<file path="config.mk">
export PLATFORM = asap7
export DESIGN_NAME = dcache_set
export DESIGN_NICKNAME = d
export VERILOG_FILES = /design/src/rtl/dcache_set.sv
export SDC_FILE = /design/constraint.sdc
export NUM_CORES = 2
export LEC_CHECK = 0
export ABC_AREA = 1
export CAP_MARGIN = 20
export CORE_MARGIN = 0.5
export CORE_UTILIZATION = 35
export CORNER = TC
export DETAILED_ROUTE_END_ITERATION = 6
export DONT_BUFFER_PORTS = 1
export GPL_ROUTABILITY_DRIVEN = 0
export PLACE_DENSITY = 0.57
export SLEW_MARGIN = 5
export SYNTH_ARGS = -nofsm -noshare
export SYNTH_HDL_FRONTEND = slang
export SYNTH_SLANG_ARGS = --single-unit
</file>
<file path="constraint.sdc">
# times in ps, capacitances in fF
create_clock -name clk -period 1165 [get_ports clk]
set_input_delay 116.5 -clock clk [delete_from_list [all_inputs] [get_ports clk]]
set_output_delay 116.5 -clock clk [all_outputs]
set_load 0.5 [all_outputs]
</file>
<file path="src/rtl/dcache_set.sv">
// rtl/dcache_set.sv - multi-way LRU data cache set with internal writeback/fill and flush sequencer
module dcache_set #(
  parameter int DATABITS = 32,
  parameter int ADDRBITS = 32,
  parameter int LINEBITS = 5,
  parameter int WAYS     = 2,
  parameter int BANKNUM  = 4
) (
  input  logic                clk,
  input  logic                reset_n,
  input  logic [ADDRBITS-1:0] cpu_addr,
  input  logic                cpu_rdreq,
  input  logic                cpu_wrreq,
  input  logic [DATABITS-1:0] cpu_in,
  input  logic [BANKNUM-1:0]  cpu_byteenable,
  output logic [DATABITS-1:0] cpu_out,
  output logic                cpu_out_valid,
  output logic                cpu_busy,
  output logic [ADDRBITS-1:0] mem_addr,
  output logic                mem_rdreq,
  output logic                mem_wrreq,
  output logic [DATABITS-1:0] mem_out,
  input  logic [DATABITS-1:0] mem_in,
  input  logic                mem_valid,
  input  logic                flush_req,
  output logic                flush_done
);

  localparam int WORDS   = 1 << LINEBITS;
  localparam int TAGBITS = ADDRBITS - LINEBITS - 2;
  localparam int WIDX    = (WAYS > 1) ? $clog2(WAYS) : 1;
  localparam int AW      = WIDX;
  localparam logic [LINEBITS-1:0] LAST_WORD = '1;

  typedef enum logic [2:0] {S_IDLE, S_WB, S_FILL, S_FLUSH, S_DONE} state_t;

  state_t              state;
  logic [LINEBITS-1:0] cnt;
  logic [WIDX-1:0]     victim;
  logic [TAGBITS-1:0]  req_tag;
  logic                flushing;
  logic [WIDX:0]       fl_scan;

  logic [TAGBITS-1:0]  tag_q   [WAYS];
  logic [AW-1:0]       age_q   [WAYS];
  logic [WAYS-1:0]     valid_q;
  logic [WAYS-1:0]     dirty_q;
  logic [DATABITS-1:0] data_q  [WAYS][WORDS];

  logic [TAGBITS-1:0]  addr_tag;
  logic [LINEBITS-1:0] addr_word;
  logic [1:0]          unused_addr_bits;
  logic                req;
  logic                hit;
  logic [WIDX-1:0]     hit_way;
  logic [WIDX-1:0]     vict_c;
  logic                vict_found;
  logic                fl_found;
  logic [WIDX-1:0]     fl_way;

  assign addr_tag         = cpu_addr[ADDRBITS-1:LINEBITS+2];
  assign addr_word        = cpu_addr[LINEBITS+1:2];
  assign unused_addr_bits = cpu_addr[1:0];
  assign req              = cpu_rdreq | cpu_wrreq;
  assign cpu_busy         = (state != S_IDLE) | (req & ~hit);

  function automatic logic [ADDRBITS-1:0] line_addr(input logic [TAGBITS-1:0] t,
                                                    input logic [LINEBITS-1:0] w);
    return {t, w, 2'b00};
  endfunction

  // Tag compare across all ways; tags are unique among valid ways so at most one hits
  always_comb begin
    hit     = 1'b0;
    hit_way = '0;
    for (int w = 0; w < WAYS; w++) begin
      if (valid_q[w] && tag_q[w] == addr_tag) begin
        hit     = 1'b1;
        hit_way = WIDX'(w);
      end
    end
  end

  // Victim: lowest invalid way, otherwise the least recently used (oldest age)
  always_comb begin
    vict_c     = '0;
    vict_found = 1'b0;
    for (int w = 0; w < WAYS; w++) begin
      if (!vict_found && !valid_q[w]) begin
        vict_c     = WIDX'(w);
        vict_found = 1'b1;
      end
    end
    if (!vict_found) begin
      for (int w = 0; w < WAYS; w++) begin
        if (age_q[w] == AW'(WAYS - 1)) vict_c = WIDX'(w);
      end
    end
  end

  // Flush scan: next dirty way at or above the scan pointer
  always_comb begin
    fl_found = 1'b0;
    fl_way   = '0;
    for (int w = 0; w < WAYS; w++) begin
      if (!fl_found && w >= int'(fl_scan) && valid_q[w] && dirty_q[w]) begin
        fl_found = 1'b1;
        fl_way   = WIDX'(w);
      end
    end
  end

  // Controller: line state, LRU ages, sequencer FSM and all registered outputs
  always_ff @(posedge clk or negedge reset_n) begin
    if (!reset_n) begin
      state         <= S_IDLE;
      cnt           <= '0;
      victim        <= '0;
      req_tag       <= '0;
      flushing      <= 1'b0;
      fl_scan       <= '0;
      valid_q       <= '0;
      dirty_q       <= '0;
      cpu_out       <= '0;
      cpu_out_valid <= 1'b0;
      flush_done    <= 1'b0;
      mem_rdreq     <= 1'b0;
      mem_wrreq     <= 1'b0;
      mem_addr      <= '0;
      mem_out       <= '0;
      for (int w = 0; w < WAYS; w++) begin
        tag_q[w] <= '0;
        age_q[w] <= AW'(w);
      end
    end else begin
      cpu_out_valid <= 1'b0;
      flush_done    <= 1'b0;
      case (state)
        S_IDLE: begin
          if (req) begin
            if (hit) begin
              if (cpu_wrreq) begin
                dirty_q[hit_way] <= 1'b1;
              end else begin
                cpu_out       <= data_q[hit_way][addr_word];
                cpu_out_valid <= 1'b1;
              end
              for (int v = 0; v < WAYS; v++) begin
                if (WIDX'(v) == hit_way) age_q[v] <= '0;
                else if (age_q[v] < age_q[hit_way]) age_q[v] <= age_q[v] + 1'b1;
              end
            end else begin
              victim   <= vict_c;
              req_tag  <= addr_tag;
              cnt      <= '0;
              flushing <= 1'b0;
              if (valid_q[vict_c] && dirty_q[vict_c]) begin
                state     <= S_WB;
                mem_wrreq <= 1'b1;
                mem_addr  <= line_addr(tag_q[vict_c], '0);
                mem_out   <= data_q[vict_c][0];
              end else begin
                state     <= S_FILL;
                mem_rdreq <= 1'b1;
                mem_addr  <= line_addr(addr_tag, '0);
              end
            end
          end else if (flush_req) begin
            state    <= S_FLUSH;
            fl_scan  <= '0;
            flushing <= 1'b1;
          end
        end
        S_WB: begin
          if (mem_valid) begin
            if (cnt == LAST_WORD) begin
              cnt       <= '0;
              mem_wrreq <= 1'b0;
              if (flushing) begin
                dirty_q[victim] <= 1'b0;
                fl_scan         <= {1'b0, victim} + 1'b1;
                state           <= S_FLUSH;
              end else begin
                state     <= S_FILL;
                mem_rdreq <= 1'b1;
                mem_addr  <= line_addr(req_tag, '0);
              end
            end else begin
              cnt      <= cnt + 1'b1;
              mem_addr <= line_addr(tag_q[victim], cnt + 1'b1);
              mem_out  <= data_q[victim][cnt + 1'b1];
            end
          end
        end
        S_FILL: begin
          if (mem_valid) begin
            if (cnt == LAST_WORD) begin
              cnt             <= '0;
              mem_rdreq       <= 1'b0;
              tag_q[victim]   <= req_tag;
              valid_q[victim] <= 1'b1;
              dirty_q[victim] <= 1'b0;
              state           <= S_IDLE;
            end else begin
              cnt      <= cnt + 1'b1;
              mem_addr <= line_addr(req_tag, cnt + 1'b1);
            end
          end
        end
        S_FLUSH: begin
          if (fl_found) begin
            victim    <= fl_way;
            cnt       <= '0;
            state     <= S_WB;
            mem_wrreq <= 1'b1;
            mem_addr  <= line_addr(tag_q[fl_way], '0);
            mem_out   <= data_q[fl_way][0];
          end else begin
            state      <= S_DONE;
            flush_done <= 1'b1;
            flushing   <= 1'b0;
          end
        end
        S_DONE: state <= S_IDLE;
        default: state <= S_IDLE;
      endcase
    end
  end

  // Line data: byte-lane writes on a write hit, whole words from memory during fill
  always_ff @(posedge clk) begin
    if (state == S_IDLE && req && hit && cpu_wrreq) begin
      for (int b = 0; b < BANKNUM; b++) begin
        if (cpu_byteenable[b]) data_q[hit_way][addr_word][b*8 +: 8] <= cpu_in[b*8 +: 8];
      end
    end else if (state == S_FILL && mem_valid) begin
      data_q[victim][cnt] <= mem_in;
    end
  end

endmodule

</file>
Word level (Yosys, flattened, before mapping)
Memories as Yosys holds them, arrays and structs flattened. Cells that the tools add are included.

Register bits after elaboration: 193. Latch bits: 0. Bits in writable memories: 2048. Memory bits (read-only): 0. Input port bits: 106. Output and inout bits: 101. Word-level logic and storage cells: 6429. Memories kept: 1.

Add/sub/neg operators: 4. $mul: 0. Div/mod/pow operators: 0. Order comparisons: 19. Eq/ne operators: 29. Shift operators: 0. Muxes and demuxes: 3223. Bitwise gates (word level): 3088. Reduce and logical (&&, ||, !) cells: 46.

Memories: data_q (words 2, width 1024, rd ports 4, clocked after Yosys merged registers in 0, write ports 1, RTL line 48) `logic [DATABITS-1:0] data_q [WAYS][WORDS];`.

Operator list (number): $mux 1024 (7); $mux 1 (3134); $or 1x1->1 (3074); $reduce_or 1024->1 (1); $demux 32 s5 (5); $mux 32 (21); $bmux 32 s5 (2); $mux 25 (10); $pmux 32 s4 (1); $pmux 32 s3 (1); $bwmux 50 (1); $eq 25x25->1 (2); $ne 2x2->1 const B (18); $mux 2 (14); $demux 25 s1 (1); $mux 5 (5); $mux 24 (1); $mux 3 (8); $reduce_and 4->1 (5); $ge 6x6->1 const B (3); $logic_and 1x1->1 (18); $not 5->6 (3); $reduce_and 9->1 (2); $mux 16 (1); other kinds (40) (71).

Depth between registers and ports, before layout
Depth after elaboration: 15. Depth in mapped cells: 20. Depth with buffers taken out: 16.

Worst setup path before layout
No wires, ideal clock.

Path kind: input-to-reg. From: in cpu_addr[30]. To: mem data_q[0][0] (netlist name). Arrival time: 553.1 ps. Required time: 1144.4 ps. Setup slack: 591.3 ps. Stages on the path: 20. Cells stage by stage: BUFx3 > NAND2x1 > INVx1 > NOR2x1 > NAND2x1 > NOR2x1 > NAND2x1 > NOR2x1 > BUFx3 > NAND2x2 > INVx2 > OAI21x1 > INVx2 > NAND2x2 > NOR2x2 > BUFx3 > AOI21x1 > BUFx3 > OAI21x1 > NAND2x1.

Cells in the longest elaborated chain, start to end: 12. Elaborated cells on any way between the ends: 26.

RTL lines: start: declaration (RTL line 11) `input logic [ADDRBITS-1:0] cpu_addr,`; branches (longest 12 deep; another with $mux 1024); end: declaration (RTL line 48).

Several ways; the timed one is not identified.

Worst setup path in the final report
From: reg tag_q[23] (netlist name). To: mem data_q[1][666] (netlist name).

Cells in the longest elaborated chain, start to end: 11. Elaborated cells on any way between the ends: 24.

RTL lines: start: declaration (RTL line 44) `logic [TAGBITS-1:0] tag_q [WAYS];`; start signal: indexed assignment (RTL line 200) `tag_q[victim] <= req_tag;`; $eq 25x25->1 * (RTL line 77) `if (valid_q[w] && tag_q[w] == addr_tag) begin`; $logic_and 1x1->1 * (RTL line 77); branches (longest 9 deep; another with $mux 1024).

Mark *: on every way between the ends.

==> run_results.csv <==
group,metric,value,unit
synth,synth.ff_latch_count,2239,
drt,first_pass_iters,6,
synth,syn_avg_cell_area,0.122,um2
clock_network,path_clk_slew,17,ps
timing,hold_viol,0,
power_and_ir_drop,p_per_area,3300,nW/um2
clock_network,insertion_delay,134,ps
clock_network,clockBufferDepth,4,
hold_path,hold_path.class,"input pin to flip-flop",
synth,syn_inst,20093,
timing,fmax,1.27,GHz
clock_network,cts_buffers,144,
drt,final_antenna_net_count,0,
setup_path,worst-setup-path-type,"flip-flop to flip-flop",
synth,synth_area,2450,um2
setup_path,critical_path.endpoint_type,"flip-flop",
setup_path,cp-start-kind,"flip-flop",
finish,area_delta_synth_final,2.00,%
timing,tightest_slew,343,ps
power_and_ir_drop,vdd_drop_max,0.00188,V
timing,setup_viol,0,
drt,wirelength,80.9,mm
setup_path,r2r-start,"tag_q[23]$_DFFE_PN0P_",
setup_path,crit_start,"tag_q[23]$_DFFE_PN0P_",
job,cap_violations,0,
setup_path,cp_max_fo,32,
floorplanning,dieArea,7180,um2
floorplanning,io_pins,207,
finish,final_cells,20334,
finish,drive_gt1_share,10.5,%
clock_network,ctsResizeCount,0,
floorplanning,initial_core_util,35.2,%
synth,synthAdderAreaFrac,0,%
synth,synth_comb_area_leader,"simple AND/OR/NAND/NOR gates",
synth,synth_ff_type,"DFFHQNx1",
timing,finalCritPeriodShare,67.8,%
clock_network,cts_tree,"done",
synth,yosysTopAreaCellShare,24.3,%
power_and_ir_drop,internal_power,4.74,mW
setup_path,arrival,902,ps
floorplanning,die_w,84.7,um
place,place_area,2420,um2
timing,period_minus_slack,790,ps
power_and_ir_drop,seq_power_share,33.6,%
synth,synth_xor_area_share,0.150,%
grt,grt_usage,13.0,%
clock_network,htreeDepth,4,
power_and_ir_drop,swShare,42.5,%
finish,post-route-util,35.9,%
drt,drc,0,
floorplanning,num_rows,309,
synth,synth.distinct_cells,38,
place,dp_hpwl,51.6,mm
power_and_ir_drop,p_sw,3.51,mW
setup_path,r2r-end,"data_q[1][666]$_DFFE_PP_",
timing,max_slew_margin,-7.21,%
grt,grt_pass1_wl,111,mm
synth,synthSimpleGateAreaFrac,33.2,%
floorplanning,die_h,84.7,um
drt,via_count,185744,
setup_path,rr_worst_depth,17,
status,violations,"slew limit",
drt,vias_per_cell,9.13,
status,status,"finished, violations left",
floorplanning,core_area,6980,um2
finish,num-nets-final,19244,
finish,antennaDiodeCount,0,
finish,finish.instance_area,2500,um2
setup_path,critPathRequiredTime,1277,ps
place,dp.cells,19984,
setup_path,r2r_slack,375,ps
clock_network,cts_sinks,2239,
drt,wl_per_cell,3.98,um
synth,synth_top_area_cell,"DFFHQNx1",
synth,synth-compound-area-share,28.8,%
timing,slew_violations,23,
timing,tns,0,ps
synth,yosysWarnings,1,
finish,final_cell_mix,"NAND2x1, OAI21x1, NAND3x1",
timing,rsz0062_at_grt,"no",
synth,synthTopCellsByArea,"DFFHQNx1, NAND3x1, NAND2x1, OAI21x1, AO21x1",
synth,ys_async_sr_fraction,8.53,%
setup_path,cp-endpoint,"data_q[1][666]$_DFFE_PP_",
grt,grt_pass1_vias,156227,
grt,grt_overflow,0,
power_and_ir_drop,clock_power_share,28.4,%
power_and_ir_drop,leakagePower,2310,nW
grt,grt_max_degree,130,
power_and_ir_drop,comb_power_share,38.0,%
clock_network,cts-root-buf,"BUFx16f",
clock_network,cts_setup_buffers,0,
synth,seq_area_frac_synth,27.3,%
place,io_buffers,0,
timing,finalClockSkew,12.4,ps
finish,final_common_cell,"NAND2x1",
drt,drt_iter0_drc,3051,
synth_stat cells (2+ instances only):
cell,instances
OA21x2,661
AO22x1,96
XNOR2x2,8
OR3x1,160
AND3x1,239
BUFx2,1502
NOR2x1,271
NOR3x1,67
XOR2x2,15
BUFx5,5
DFFHQNx1,2048
NAND2x2,2
AND5x1,2
NAND3x1,2586
AOI22x1,419
INVx1,2377
BUFx3,424
NOR2x2,4
AND4x1,8
AO21x1,1364
AOI211x1,4
INVx2,2
OAI22x1,10
OR4x1,8
NAND2x1,3669
AOI21x1,807
BUFx4f,23
OAI21x1,2740
BUFx4,58
AO221x1,24
DFFASRHQNx1,191
OA211x2,229
AND2x2,65
state kept, by name, indices dropped and copies added, names as in the netlist, 2 cells and up:
register / flops
valid_q: 2
req_tag: 25
data_q: 2048
state: 3
fl_scan: 2
cnt: 5
dirty_q: 2
age_q: 2
tag_q: 50
cpu_out: 32
mem_out: 32
mem_addr: 30
critical path, stage by stage, from the launching register on:
cell and delay, ps:
DFFASRHQNx1 85, NAND2x1 24, INVx1 21, NOR2x1 15
NAND2x1 14, NOR2x1 12, NAND2x1 14, NOR2x1 29
NAND2x2 38, INVx4 33, OAI21x1 78, INVx2 28
NAND2x2 39, NOR2x2 94, AOI21x1 99, BUFx10 52
OAI21x1 14, NAND2x1 22
layer usage:
layer  wire, um  track usage, %  up-vias  part of all wire (%)
M3        38800            26.4    13046                    48
M7            4               0        -                0.0049
M1            -               -    64147                     -
M6           83           0.119        2                  0.10
M4        10900            4.66     1020                    13
M5         2580            2.56       18                   3.2
M2        28600            29.5   107511                    35
kinds of logic (layout without fill, tap and decap cells):
logic type	count (synthesis)	in the layout
XOR/XNOR	23	23
AND/OR/NAND/NOR	7081	7081
other	2	193
AO/OA/AOI/OAI	6356	6356
buffers and inverters	4392	3358
flip-flops	2239	2239
worst min-delay path by stage:
stage,cells past startpoint,startpoint,slack (ps),end
final,4,cpu_addr[9],40,req_tag[2]$_DFFE_PN0P_
after global routing,4,cpu_addr[24],22,req_tag[17]$_DFFE_PN0P_
after CTS,4,mem_valid,2,mem_rdreq$_DFFE_PN0P_
after detailed placement,1,mem_addr[28]$_DFFE_PN0P_,57,mem_addr[28]$_DFFE_PN0P_
after global placement,1,mem_addr[23]$_DFFE_PN0P_,57,mem_addr[23]$_DFFE_PN0P_
after floorplan,1,mem_wrreq$_DFFE_PN0P_,55,mem_wrreq$_DFFE_PN0P_
power groups by stage:
stage | Clock (mW) | Combinational, mW | Sequential, mW
floorplan | 0 | 2.62 | 2.83
global placement | 0 | 3.05 | 2.85
detailed placement | 0 | 3.07 | 2.85
CTS | 2.34 | 3.10 | 2.78
global route | 2.41 | 3.22 | 2.78
finish | 2.34 | 3.13 | 2.78
repair_timing:
item / in CTS / in global routing
endpoints found under the setup margin: 0 / 0
endpoints found under the hold margin: 166 / 0
hold buffers: 87 / 0
through the flow:
step                setup slack, ps  power, mW  hold slack (ps)
floorplan                       591       5.45             54.8
global placement                356       5.90             56.6
detailed placement              375       5.92             57.0
CTS                             404       8.22             2.07
global route                    364       8.42             22.1
finish                          375       8.25             40.3
layout make-up:
class	instances	area (um2)
clock buffers	227	73.5
clock inverters	31	3.97
fillers	33277	4480
inverters	2379	105
multi-input cells	13460	1520
flip-flops and latches	2239	670
well taps	1084	31.6
tie cells	193	8.44
repair buffers	721	86.5
No activity file was read; power rests on OpenSTA's default activity.
